`src/rtl/clk_period_meter.sv`:
```
// clk_period_meter: measures period and high time of a slow clock (clk_meas)
// in clk cycles, with lock indication and a no-edge timeout.
//   clk, rst_n      : sampling clock, async active-low reset
//   en              : measurement enable (low forces IDLE)
//   clk_meas        : clock under measurement, asynchronous to clk
//   period_out      : last measured rise-to-rise period
//   high_out        : synchronized high cycles within that period
//   meas_valid      : one-cycle pulse when period_out/high_out update
//   timeout         : one-cycle pulse when no rise seen for TIMEOUT cycles
//   locked          : high while measuring
module clk_period_meter #(
    parameter int CNT_W   = 16,
    parameter int TIMEOUT = 1000
) (
    input  logic             clk,
    input  logic             rst_n,
    input  logic             en,
    input  logic             clk_meas,
    output logic [CNT_W-1:0] period_out,
    output logic [CNT_W-1:0] high_out,
    output logic             meas_valid,
    output logic             timeout,
    output logic             locked
);

    localparam logic [1:0] S_IDLE = 2'd0;
    localparam logic [1:0] S_SYNC = 2'd1;
    localparam logic [1:0] S_MEAS = 2'd2;

    localparam logic [CNT_W-1:0] LP_TO  = CNT_W'(TIMEOUT);
    localparam logic [CNT_W-1:0] LP_ONE = CNT_W'(1);

    logic [1:0]       r_state;
    logic             r_s1;
    logic             r_s2;
    logic             r_s3;
    logic [CNT_W-1:0] r_pcnt;
    logic [CNT_W-1:0] r_hcnt;
    logic [CNT_W-1:0] r_period;
    logic [CNT_W-1:0] r_high;
    logic             r_valid;
    logic             r_tout;

    logic             w_rise;
    logic             w_hit;
    logic [CNT_W-1:0] w_hinc;

    // r_s2 is the synchronized level, r_s3 its one-cycle-delayed copy
    assign w_rise = r_s2 & ~r_s3;
    assign w_hit  = (r_pcnt == LP_TO);
    assign w_hinc = {{(CNT_W-1){1'b0}}, r_s2};

    always_ff @(posedge clk or negedge rst_n) begin
        if (!rst_n) begin
            r_s1 <= 1'b0;
            r_s2 <= 1'b0;
            r_s3 <= 1'b0;
        end else begin
            r_s1 <= clk_meas;
            r_s2 <= r_s1;
            r_s3 <= r_s2;
        end
    end

    always_ff @(posedge clk or negedge rst_n) begin
        if (!rst_n) begin
            r_state  <= S_IDLE;
            r_pcnt   <= '0;
            r_hcnt   <= '0;
            r_period <= '0;
            r_high   <= '0;
            r_valid  <= 1'b0;
            r_tout   <= 1'b0;
        end else begin
            r_valid <= 1'b0;
            r_tout  <= 1'b0;
            if (!en) begin
                r_state <= S_IDLE;
            end else begin
                case (r_state)
                    S_IDLE: begin
                        r_state <= S_SYNC;
                        r_pcnt  <= '0;
                        r_hcnt  <= '0;
                    end
                    S_SYNC: begin
                        // a rise wins over an expiring wait counter
                        if (w_rise) begin
                            r_state <= S_MEAS;
                            r_pcnt  <= LP_ONE;
                            r_hcnt  <= LP_ONE;
                        end else if (w_hit) begin
                            r_tout <= 1'b1;
                            r_pcnt <= '0;
                            r_hcnt <= '0;
                        end else begin
                            r_pcnt <= r_pcnt + LP_ONE;
                        end
                    end
                    S_MEAS: begin
                        if (w_rise) begin
                            r_period <= r_pcnt;
                            r_high   <= r_hcnt;
                            r_valid  <= 1'b1;
                            r_pcnt   <= LP_ONE;
                            r_hcnt   <= LP_ONE;
                        end else if (w_hit) begin
                            r_tout  <= 1'b1;
                            r_state <= S_SYNC;
                            r_pcnt  <= '0;
                            r_hcnt  <= '0;
                        end else begin
                            r_pcnt <= r_pcnt + LP_ONE;
                            r_hcnt <= r_hcnt + w_hinc;
                        end
                    end
                    default: begin
                        r_state <= S_IDLE;
                    end
                endcase
            end
        end
    end

    assign period_out = r_period;
    assign high_out   = r_high;
    assign meas_valid = r_valid;
    assign timeout    = r_tout;
    assign locked     = (r_state == S_MEAS);

endmodule

```
`config.mk`:
```
export PLATFORM = ihp-sg13g2
export DESIGN_NAME = clk_period_meter
export DESIGN_NICKNAME = d
export VERILOG_FILES = /design/src/rtl/clk_period_meter.sv
export SDC_FILE = /design/constraint.sdc
export NUM_CORES = 1
export LEC_CHECK = 0
export CAP_MARGIN = 20
export CORE_MARGIN = 20
export CORE_UTILIZATION = 60
export DETAILED_ROUTE_END_ITERATION = 10
export DONT_BUFFER_PORTS = 1
export HOLD_SLACK_MARGIN = 0.05
export MAX_ROUTING_LAYER = Metal4
export PLACE_DENSITY_LB_ADDON = 0.1
export SETUP_SLACK_MARGIN = 0.05
export SYNTH_ARGS = -nofsm -noshare
export SYNTH_HDL_FRONTEND = slang
export SYNTH_SLANG_ARGS = --single-unit
```
`constraint.sdc`:
```
create_clock -name clk -period 2 [get_ports clk]
set_input_delay 0.3 -clock clk [delete_from_list [all_inputs] [get_ports clk]]
set_output_delay 0.3 -clock clk [all_outputs]
set_load 0.05 [all_outputs]
```
# [Yosys cells after proc, flatten, opt, wreduce, memory -nomap -nowiden]
# Cells that the tools add are included.
[word_totals] ff_bits=71 in_bits=4
[classes] add_sub_neg=2 n_eq_ne=7 muxes=20 bitwise=2 n_reduce_logical=8
[ops] op="two-way mux 16 bit" n=6
[ops] op="case mux 16 bit (3 select lines)" n=1
[ops] op="case mux 16 bit (2 select lines)" n=1
[ops] op="adder 16 x 1 -> 16 bit" n=1
[ops] op="adder 16 x 1 -> 16 bit (second input constant)" n=1
[ops] op="== test 16 x 10 -> 1 bit (second input constant)" n=1
[ops] op="inequality test 3 bit (second input constant)" n=3
[ops] op="AND reduction 3 bit" n=3
[ops] op="two-way mux 2 bit" n=4
[ops] op="two-way mux 1 bit" n=7
[ops] op="case mux 2 bit (3 select lines)" n=1
[ops] op="inequality test 3 x 2 -> 1 bit (second input constant)" n=1
[ops] op="nonzero test 3 bit" n=1
[ops] op="== test 2 x 1 -> 1 bit (second input constant)" n=1
[ops] op="== test 2 bit (second input constant)" n=1
[ops] op="logical NOT 2 bit" n=1
[ops] op="AND reduction 2 bit" n=1
[ops] op="nonzero test 2 bit" n=1
[ops] op="OR reduction 2 bit" n=1
[ops] op="AND 1 bit" n=1
[ops] op="inverter 1 bit" n=1

# [Depth between registers and ports, before layout]
# Gate-level depths: netlist of run 1.
[logic_depth] word_depth=5 ltp_mapped=8 ltp_nobuf=5

# [Least setup slack after synthesis of run 1]
# No wires, ideal clock.
[synth_timing] path_kind="reg2reg" start="register r_state[1]" end="register r_high[0] (netlist: high_out[0])" setup_time_ns=0.123 arrival_time_ns=1.169 t_required_ns=1.877 setup_slack_ns=0.708 stages_incl_launch_ff=7 n_path_buf=2 period_less_slack_ns=1.292 path_cell_list="dfrbpq_1 > buf_8 > nor2b_2 > nand2_1 > nor2_2 > buf_8 > mux2_1"
[synth_between] elab_chain_len=2
[synth_lines] element="from (decl)" line_no="33" rtl="logic [1:0] r_state;"
[synth_lines] element="from (signal assigned)" line_no="67" rtl="r_state <= S_IDLE;"
[synth_lines] element="from (signal assigned)" line_no="78" rtl="r_state <= S_IDLE;"
[synth_lines] element="from (signal assigned)" line_no="82" rtl="r_state <= S_SYNC;"
[synth_lines] element="== test 2 bit"
[synth_lines] element="net locked" line_no="23" rtl="output logic locked"
[synth_lines] element="AND reduction 3 bit (no source line)"
[synth_lines] element="to (signal assigned)" line_no="103" rtl="r_high <= r_hcnt;"
[synth_lines] element="to (decl)" line_no="40" rtl="logic [CNT_W-1:0] r_high;"
# The timed path passes the listed nets, and every way through them passes these cells.
# A chain may end at the register's enable or synchronous reset.

# [Final worst setup path of run 1]
[layout_timing] start="register r_pcnt[5]" end="register r_hcnt[12]"
[layout_between] elab_chain_len=4
[layout_lines] element="from (decl)" line_no="37" rtl="logic [CNT_W-1:0] r_pcnt;"
[layout_lines] element="from (signal assigned)" line_no="97" rtl="r_pcnt <= r_pcnt + LP_ONE;"
[layout_lines] element="from (signal assigned)" line_no="113" rtl="r_pcnt <= r_pcnt + LP_ONE;"
[layout_lines] element="== test 16 x 10 -> 1 bit *" line_no="50" rtl="assign w_hit = (r_pcnt == LP_TO);"
[layout_lines] element="two-way mux 16 bit" line_no="107" rtl="end else if (w_hit) begin"
[layout_lines] element="two-way mux 16 bit" line_no="101" rtl="if (w_rise) begin"
[layout_lines] element="case mux 16 bit (3 select lines)" line_no="80" rtl="case (r_state)"
[layout_lines] element="to (signal assigned)" line_no="114" rtl="r_hcnt <= r_hcnt + w_hinc;"
[layout_lines] element="to (decl)" line_no="38" rtl="logic [CNT_W-1:0] r_hcnt;"
# Every way passes the cells marked *; elsewhere a longest branch is shown, timed or not.

==> results.yml, run 1 <==
clock_network:
  path_clk_slew_ns: 0.03
  cts_tree: "done"
  cts.sinks: 71
  h-tree-depth: 4
  clk_latency_ns: 0.33
  cts_buffers: 17
  postCtsSetupRepairBufs: 0
  hold_buffers: 2
  cts_max_path_buffers: 2
  cts_resized: 0
  clockRootBuffer: "buf_4"
cells_and_area:
  drive_above_1_share_pct: 6.970
  area_growth_pct: 5.855
  multiInputGateArea_um2: 2442
  num_antenna_cells: 0
  seqCellArea_um2: 3478
  nNetsFinal: 327
  nFillCells: 455
  finalNonFillerCells: 330
sta:
  postLayoutSetupSlackWorst_ns: 0.5329
  slew_viol_final: 0
  fin_skew_ns: 0.004523
  worst_pin_slew_ns: 0.3798
  hold_viol: 0
  slew_headroom_pct: 84.85
  max_freq_mhz: 681.6
  drv_fanout: 1
  min_period_ns: 1.467
  fin_tns_setup_ns: 0
  rsz0062_at_grt: "no"
  finalSetupViolations: 0
  fin_crit_sh_pct: 73.35
placed_design:
  hpwl_um: 6485
  gp_congestion: 0.5898
  place_inst: 302
  dp_slack_ns: 0.5482
  io_buffers: 0
global_route:
  antenna_found_initial: 0
  grt_pass1_wl_um: 14780
  overflow: 0
  grt_usage_pct: 9.290
  grt_max_degree: 72
  first_global_vias: 2380
run_status:
  status: "finished, violations left"
  failed_checks: "max-fanout violations"
logic_synthesis:
  synthCells: 300
  avgSynthCellArea_um2: 20.66
  synth.most_common_cell: "dfrbpq_1"
  synth_seq_cells: 71
  synth_ff_type: "dfrbpq_1"
  yosys_warnings: 1
  ys_seq_area_share_pct: 56.12
  synth_cell_types: 32
  synth_common_cells: "71 x dfrbpq_1, 32 x mux2_1, 22 x o21ai_1"
  synth_area_leader_cell: "dfrbpq_1"
  syn_area_um2: 6198
  synth_top_cell_area_share_pct: 56.12
  synthTopCellsByArea: "dfrbpq_1 56%, mux2_1 9.4%, or3_1 3.3%, o21ai_1 3.2%, a221oi_1 3.0%"
  syn-num-nets: 304
die:
  die_x_um: 141.6
  coreArea_um2: 9954
  row_count: 26
  num_io_pins: 39
  initial_core_util_pct: 62.27
  die_height_um: 141.6
  dieArea_um2: 20060
  tap_cells: 0
min_path:
  hp-class: "in2async"
power_and_ir_drop:
  p_leak_nw: 252.1
  powerDensity_nw_per_um2: 465.7
  ir_worst_vdd_uv: 3727
setup_path:
  end_kind: "flip-flop"
  start_kind: "flip-flop"
  r2r_cells: 6
  reg2reg_to: "r_hcnt[12]$_DFFE_PN0P_"
  crit_fanout: 8
  worstSetupPathType: "reg2reg"
  r2r_start: "r_pcnt[5]$_DFFE_PN0P_"
  crit_required_ns: 2.19
  rrSetupSlack_ns: 0.53
  worst_ep_arrival_time_ns: 1.65
detailed_routing:
  drtIter0Drc: 130
  vias_per_cell: 6.867
  wl_per_cell_um: 28.04
  route.vias.total: 2266
  dr.pass1.iters: 4
  post-route-drc-count: 0
  routed_wl_um: 9252
  drtAntennaViolNets: 0
flow_run:
  cap_violations: 0
[area by class of cell]
cell class                      instances  share of cell area, %
Timing Repair Buffer                   22                  2.710
Multi-Input combinational cell        207                  37.22
Sequential cell                        71                  53.01
Inverter                                4                 0.3319
Clock inverter                          9                 0.7467
Clock buffer                           17                  5.973
[worst max-delay path, cell delays in order (launching register included)]
cell and delay (ns):
dfrbpq_1 0.24, nand3_1 0.21, nor4_2 0.17, a22oi_1 0.20
buf_1 0.19, or3_1 0.17, a221oi_1 0.14
[layer usage]
metal / routed length [um] / vias up / GRT usage (%)
Metal5: 0 / - / -
Metal4: 216 / 0 / 0
Metal3: 4479 / 43 / 11.56
Metal2: 4556 / 1023 / 15.57
Metal1: - / 1200 / -
[worst max-delay path by stage]
stage / startpoint / endpoint / slack [ns] / cells past startpoint
after CTS: r_pcnt[5]$_DFFE_PN0P_ / r_hcnt[12]$_DFFE_PN0P_ / 0.52 / 6
after global routing: r_pcnt[5]$_DFFE_PN0P_ / r_hcnt[12]$_DFFE_PN0P_ / 0.41 / 6
after global placement: r_pcnt[2]$_DFFE_PN0P_ / r_hcnt[12]$_DFFE_PN0P_ / 0.59 / 6
after detailed placement: r_pcnt[5]$_DFFE_PN0P_ / r_hcnt[14]$_DFFE_PN0P_ / 0.55 / 6
final: r_pcnt[5]$_DFFE_PN0P_ / r_hcnt[12]$_DFFE_PN0P_ / 0.53 / 6
after floorplan: r_state[1]$_DFFE_PN0P_ / high_out[0]$_DFFE_PN0P_ / 0.71 / 6
[metrics by stage]
| step | power, mW | utilization (%) | instance area (um^2) | hold slack (ns) |
|---|---|---|---|---|
| global route | 3.156 | 65.91 | 6561 | 0.05242 |
| CTS | 3.077 | 65.91 | 6561 | 0.07900 |
| floorplan | 2.071 | - | 6198 | 0.1836 |
| global placement | 2.080 | 61.16 | 6087 | 0.1864 |
| detailed placement | 2.081 | 61.16 | 6087 | 0.1885 |
| finish | 3.055 | 65.91 | 6561 | 0.06763 |
[state kept, by name (all words and copies together), names as in the netlist]
register,count
high_out,16
meas_valid,1
r_s3,1
r_pcnt,16
timeout,1
r_state,2
r_hcnt,16
r_s1,1
r_s2,1
period_out,16
[report_power, final]
part           internal, mW  switching [mW]  total, mW
combinational        0.0330          0.0474     0.0804
clock                 0.615           0.375      0.990
sequential             1.95          0.0335       1.98
[logic make-up (layout without fill, tap and decap cells)]
kind of cell	after synthesis	count (layout)	synth area share [%]
AO/OA/AOI/OAI	49	49	8.487
flip-flops	71	71	56.12
AND/OR/NAND/NOR	113	113	18.50
XOR/XNOR	13	13	3.045
multiplexers	32	32	9.368
buffers and inverters	22	52	4.479
[layout by cell type (no fill, tap or decap), drive strengths merged]
cell,netlist,layout
a21o,1,1
a21oi,9,9
a221oi,13,13
a22oi,4,4
and2,14,14
and3,5,5
and4,3,3
buf,18,37
dfrbpq,71,71
dlygate4sd3,0,2
inv,4,13
mux2,32,32
nand2,18,18
nand2b,5,5
nand3,17,17
nand3b,1,1
nand4,11,11
nor2,10,10
nor2b,5,5
nor3,2,2
nor4,3,3
o21ai,22,22
or2,1,1
or3,16,16
or4,2,2
xnor2,7,7
xor2,6,6
(Power assumes the default switching activity.)
==> inputs of run 2 (changes only) <==
Settings changed: CORE_UTILIZATION 60 to 56.
Clock period 2 ns to 1.2 ns, I/O delays scaled along.
==> run 2 against run 1 <==
The flow finishes with violations (negative hold slack, max-fanout violations); utilization up 2.3 points; sequential power grew 67%; worst hold slack worse by 0.12 ns; global-route usage increased by 0.33 points; flip-flop and latch count unchanged; fmax is 23% higher; via count rose by 11%; worst setup slack got worse by 0.53 ns; routed wire length rose by 12%; final cell count grew 22%; critical endpoint is now r_hcnt[11]$_DFFE_PN0P_; largest cell class unchanged.
==> results.yml, run 2 (synthesis gave the netlist of run 1 again) <==
cells_and_area:
  layout_common_cells: "67 x buf_1, 65 x dfrbpq_1, 32 x mux2_1, 22 x o21ai_1, 22 x buf_8"
  area_growth_pct: 17.59
  num_antenna_cells: 0
  drive_above_1_share_pct: 14.93
  finish.utilization_pct: 68.25
  stdcell_area_um2: 7288
  finalNonFillerCells: 402
  final_common_cell: "buf_1"
  nNetsFinal: 393
detailed_routing:
  vias_per_cell: 6.274
  routed_wl_um: 10350
  topRoutingLayerUsed: "Metal4"
  dr_wl_metal4_um: 147
  wl_per_cell_um: 25.75
  wl_metal3_um: 4854
  post-route-drc-count: 0
  wl_metal2_um: 5349
  dr.pass1.iters: 4
  drtAntennaViolNets: 0
  drtIter0Drc: 138
  route.vias.total: 2522
setup_path:
  rrSetupSlack_ns: 0.008
  worstSetupPathType: "reg2reg"
  end_kind: "flip-flop"
  worst_ep_arrival_time_ns: 1.38
  r2r_cells: 6
  cp-startpoint: "r_pcnt[4]$_DFFE_PN0P_"
  reg2reg_to: "r_hcnt[11]$_DFFE_PN0P_"
  start_kind: "flip-flop"
  r2r_start: "r_pcnt[4]$_DFFE_PN0P_"
  crit_fanout: 7
  worstSetupEndpoint: "r_hcnt[11]$_DFFE_PN0P_"
  crit_required_ns: 1.39
power_and_ir_drop:
  p_leak_nw: 259.7
  p_total_mw: 5.237
  powerDensity_nw_per_um2: 718.5
  ir_worst_vdd_uv: 7604
global_route:
  grt_pass1_wl_um: 16500
  grt_max_degree: 72
  overflow: 0
  grt_usage_pct: 9.622
  first_global_vias: 2595
  antenna_found_initial: 0
flow_run:
  cap_violations: 0
sta:
  fin_crit_sh_pct: 99.35
  hold_viol: 71
  slew_headroom_pct: 89.57
  slew_viol_final: 0
  finalSetupViolations: 0
  worst_pin_slew_ns: 0.2616
  fin_tns_setup_ns: 0
  postLayoutSetupSlackWorst_ns: 0.007786
  holdWs_ns: -0.05430
  rsz0062_at_grt: "yes"
  max_freq_mhz: 838.8
  drv_fanout: 1
  fin_skew_ns: 0.004509
  min_period_ns: 1.192
die:
  die_height_um: 145.2
  die_x_um: 145.2
  num_io_pins: 39
  initial_core_util_pct: 58.04
  dieArea_um2: 21080
  coreArea_um2: 10680
  tap_cells: 0
  row_count: 27
placed_design:
  place_inst: 352
  dpl_cell_area_um2: 6546
  hpwl_um: 7042
  gp_congestion: 0.6104
  io_buffers: 0
  dp_slack_ns: -0.02552
clock_network:
  cts_tree: "done"
  hold_buffers: 2
  path_clk_slew_ns: 0.03
  cts.sinks: 71
  clk_latency_ns: 0.33
  cts_max_path_buffers: 2
  cts_buffers: 17
  clockRootBuffer: "buf_4"
  h-tree-depth: 4
run_status:
  failed_checks: "negative hold slack, max-fanout violations"
  status: "finished, violations left"
min_path:
  hp-class: "in2async"
-- run 2: changes by cell type in the layout (fill, tap and decap cells not counted), moves of 3 or more --
cell,before,now
and2_1,14,11
buf_1,20,67
buf_4,1,9
dfrbpq_1,71,65
buf_8,16,22
dfrbpq_2,0,6
and2_2,0,3
buf_2,0,11
-- run 2: worst min-delay path by stage --
stage / start / end / slack [ns]
6_report: rst_n / r_s3$_DFF_PN0_ / -0.05
5_1_grt: rst_n / period_out[1]$_DFFE_PN0P_ / -0.07
4_1_cts: rst_n / period_out[1]$_DFFE_PN0P_ / -0.04
3_5_place_dp: r_s1$_DFF_PN0_ / r_s2$_DFF_PN0_ / 0.19
3_3_place_gp: r_s1$_DFF_PN0_ / r_s2$_DFF_PN0_ / 0.19
2_1_floorplan: r_s1$_DFF_PN0_ / r_s2$_DFF_PN0_ / 0.18
-- run 2: layout make-up --
class / count / area (um^2)
Clock inverter: 9 / 48.99
Multi-Input combinational cell: 207 / 2460
Fill cell: 484 / 3391
Inverter: 4 / 21.77
Clock buffer: 23 / 435.5
Sequential cell: 71 / 3489
Timing Repair Buffer: 88 / 832.8
-- run 2: power by group --
group / internal, mW / switching [mW]
clock: 1.08 / 0.652
sequential: 3.25 / 0.0441
combinational: 0.0952 / 0.108
-- run 2: metal layers --
metal,global-route usage [%],vias up
Metal5,-,-
Metal1,-,1349
Metal4,0,0
Metal3,11.72,32
Metal2,16.46,1141
-- run 2: repair_timing --
| item | CTS | global route |
|---|---|---|
| setup buffers | 11 | 6 |
| setup endpoints to repair | 25 | 39 |
| resized for setup | 13 | 13 |
| gates cloned | 0 | 0 |
| endpoints found under the hold margin | 77 | 71 |
| pin swaps | 42 | 14 |
-- run 2: worst max-delay path, stage by stage (launching register included) --
cell and delay [ns]:
dfrbpq_2 0.19, nor4_2 0.15, and3_2 0.18, a22oi_1 0.12
buf_4 0.13, or3_1 0.13, a221oi_1 0.15
==> inputs of run 3 (changes only) <==
Settings changed: CORE_MARGIN 20 to default, CORE_UTILIZATION 56 to 57, CTS_BUF_LIST from default to sg13g2_buf_2 sg13g2_buf_4 sg13g2_buf_8, CTS_CLUSTER_SIZE from default to 8.
==> run 3 against run 2 <==
The flow finishes with violations (negative hold slack, max-fanout violations, negative setup slack); final cell count up 1.0%; design area is 1.4% higher; critical path depth increased by 1; non-clock buffer count increased by 4; utilization up 1.6 points; die area shrank 8.0%; highest routed layer unchanged; count of clock-buffer cells in the layout unchanged; worst hold slack barely moved.
==> results.yml, run 3 (synthesis gave the netlist of run 1 again) <==
run_status:
  status: "finished, violations left"
  failed_checks: "negative hold slack, max-fanout violations, negative setup slack"
global_route:
  grt_max_degree: 72
  grt_usage_pct: 10.45
  antenna_found_initial: 0
  first_global_vias: 2652
  grt_pass1_wl_um: 16420
  overflow: 0
die:
  coreArea_um2: 10580
  initial_core_util_pct: 58.57
  die_x_um: 139.3
  num_io_pins: 39
  tap_cells: 0
  dieArea_um2: 19400
  die_height_um: 139.3
  row_count: 27
clock_network:
  cts.sinks: 71
  cts_tree: "done"
  path_clk_slew_ns: 0.03
  cts_buffers: 17
  h-tree-depth: 4
  hold_buffers: 2
  cts_max_path_buffers: 2
  clk_latency_ns: 0.34
  clockRootBuffer: "buf_4"
setup_path:
  reg2reg_to: "r_hcnt[15]$_DFFE_PN0P_"
  rrSetupSlack_ns: -0.009
  worst_ep_arrival_time_ns: 1.41
  start_kind: "flip-flop"
  crit_fanout: 6
  worstSetupPathType: "reg2reg"
  r2r_start: "r_pcnt[11]$_DFFE_PN0P_"
  crit_required_ns: 1.40
  end_kind: "flip-flop"
  worstSetupEndpoint: "r_hcnt[15]$_DFFE_PN0P_"
  cp-startpoint: "r_pcnt[11]$_DFFE_PN0P_"
  r2r_cells: 7
sta:
  slew_headroom_pct: 90.29
  finalSetupViolations: 4
  fin_skew_ns: 0.005986
  worst_pin_slew_ns: 0.2434
  slew_viol_final: 0
  postLayoutSetupSlackWorst_ns: -0.008879
  rsz0062_at_grt: "yes"
  max_freq_mhz: 827.2
  fin_tns_setup_ns: -0.01994
  hold_viol: 71
  holdWs_ns: -0.05465
  drv_fanout: 1
  fin_crit_sh_pct: 100.7
  min_period_ns: 1.209
detailed_routing:
  vias_per_cell: 6.239
  wl_per_cell_um: 24.93
  drtAntennaViolNets: 0
  post-route-drc-count: 0
  wl_metal2_um: 5213
  drtIter0Drc: 146
  route.vias.total: 2533
  routed_wl_um: 10120
  dr.pass1.iters: 4
  wl_metal3_um: 4778
  dr_wl_metal4_um: 130
power_and_ir_drop:
  powerDensity_nw_per_um2: 719.3
  p_leak_nw: 249.2
  ir_worst_vdd_uv: 5316
placed_design:
  io_buffers: 0
  gp_congestion: 0.5800
  hpwl_um: 6806
  place_inst: 353
  dp_slack_ns: -0.01520
cells_and_area:
  drive_above_1_share_pct: 15.76
  num_antenna_cells: 0
  nNetsFinal: 397
  layout_common_cells: "67 x dfrbpq_1, 64 x buf_1, 32 x mux2_1, 27 x buf_8, 22 x o21ai_1"
  finalNonFillerCells: 406
  area_growth_pct: 19.23
  final_common_cell: "dfrbpq_1"
flow_run:
  cap_violations: 0
min_path:
  hp-class: "in2async"
## run 3: cell types whose count changed in the layout (fill, tap and decap cells not counted), sizes merged
cell  before  now
buf      109  113
## run 3: how the worst min path moves through the flow
stage,cells after the start,end,from,slack (ns)
after CTS,0,period_out[0]$_DFFE_PN0P_,rst_n,-0.04
after global routing,0,period_out[0]$_DFFE_PN0P_,rst_n,-0.05
after floorplan,0,r_s2$_DFF_PN0_,r_s1$_DFF_PN0_,0.18
after detailed placement,0,r_s2$_DFF_PN0_,r_s1$_DFF_PN0_,0.19
final,0,period_out[0]$_DFFE_PN0P_,rst_n,-0.05
after global placement,0,r_s2$_DFF_PN0_,r_s1$_DFF_PN0_,0.19
## run 3: per-stage QoR
step                      util [%]  power (mW)  cell area [um^2]
after CTS                    68.02       5.326              7198
after global placement       62.36       3.508              6599
after detailed placement     62.36       3.511              6599
after global routing         69.84       5.476              7390
after floorplan                  -       3.452              6203
final                        69.84       5.316              7390
## run 3: timing repair
action / CTS / global route
pin swaps: 13 / 26
endpoints found under the hold margin: 77 / 71
setup buffers: 4 / 15
resized for setup: 8 / 16
setup endpoints to repair: 36 / 56
cloned: 0 / 0
## run 3: worst max-delay path, stage by stage (launching register included)
cell	delay, ns
dfrbpq_2	0.19
nor4_2	0.16
and3_2	0.19
a22oi_1	0.06
buf_4	0.11
buf_4	0.09
or3_1	0.14
a221oi_1	0.12
## run 3: routing by layer
metal / vias to the layer above / global-route usage [%] / share of wire [%]
Metal2: 1147 / 18.09 / 52
Metal5: - / - / 0
Metal3: 37 / 12.53 / 47
Metal1: 1349 / - / -
Metal4: 0 / 0.04824 / 1.3
## run 3: cell type report
| class | instances | area [um^2] |
|---|---|---|
| repair buffers | 92 | 930.8 |
| inverters | 4 | 21.77 |
| flip-flops and latches | 71 | 3485 |
| fillers | 477 | 3192 |
| clock inverters | 9 | 48.99 |
| clock buffers | 23 | 446.3 |
| multi-input cells | 207 | 2457 |
## run 3: report_power, final
part / internal, mW / switching [mW]
logic: 0.103 / 0.108
registers: 3.25 / 0.0425
clock network: 1.12 / 0.687
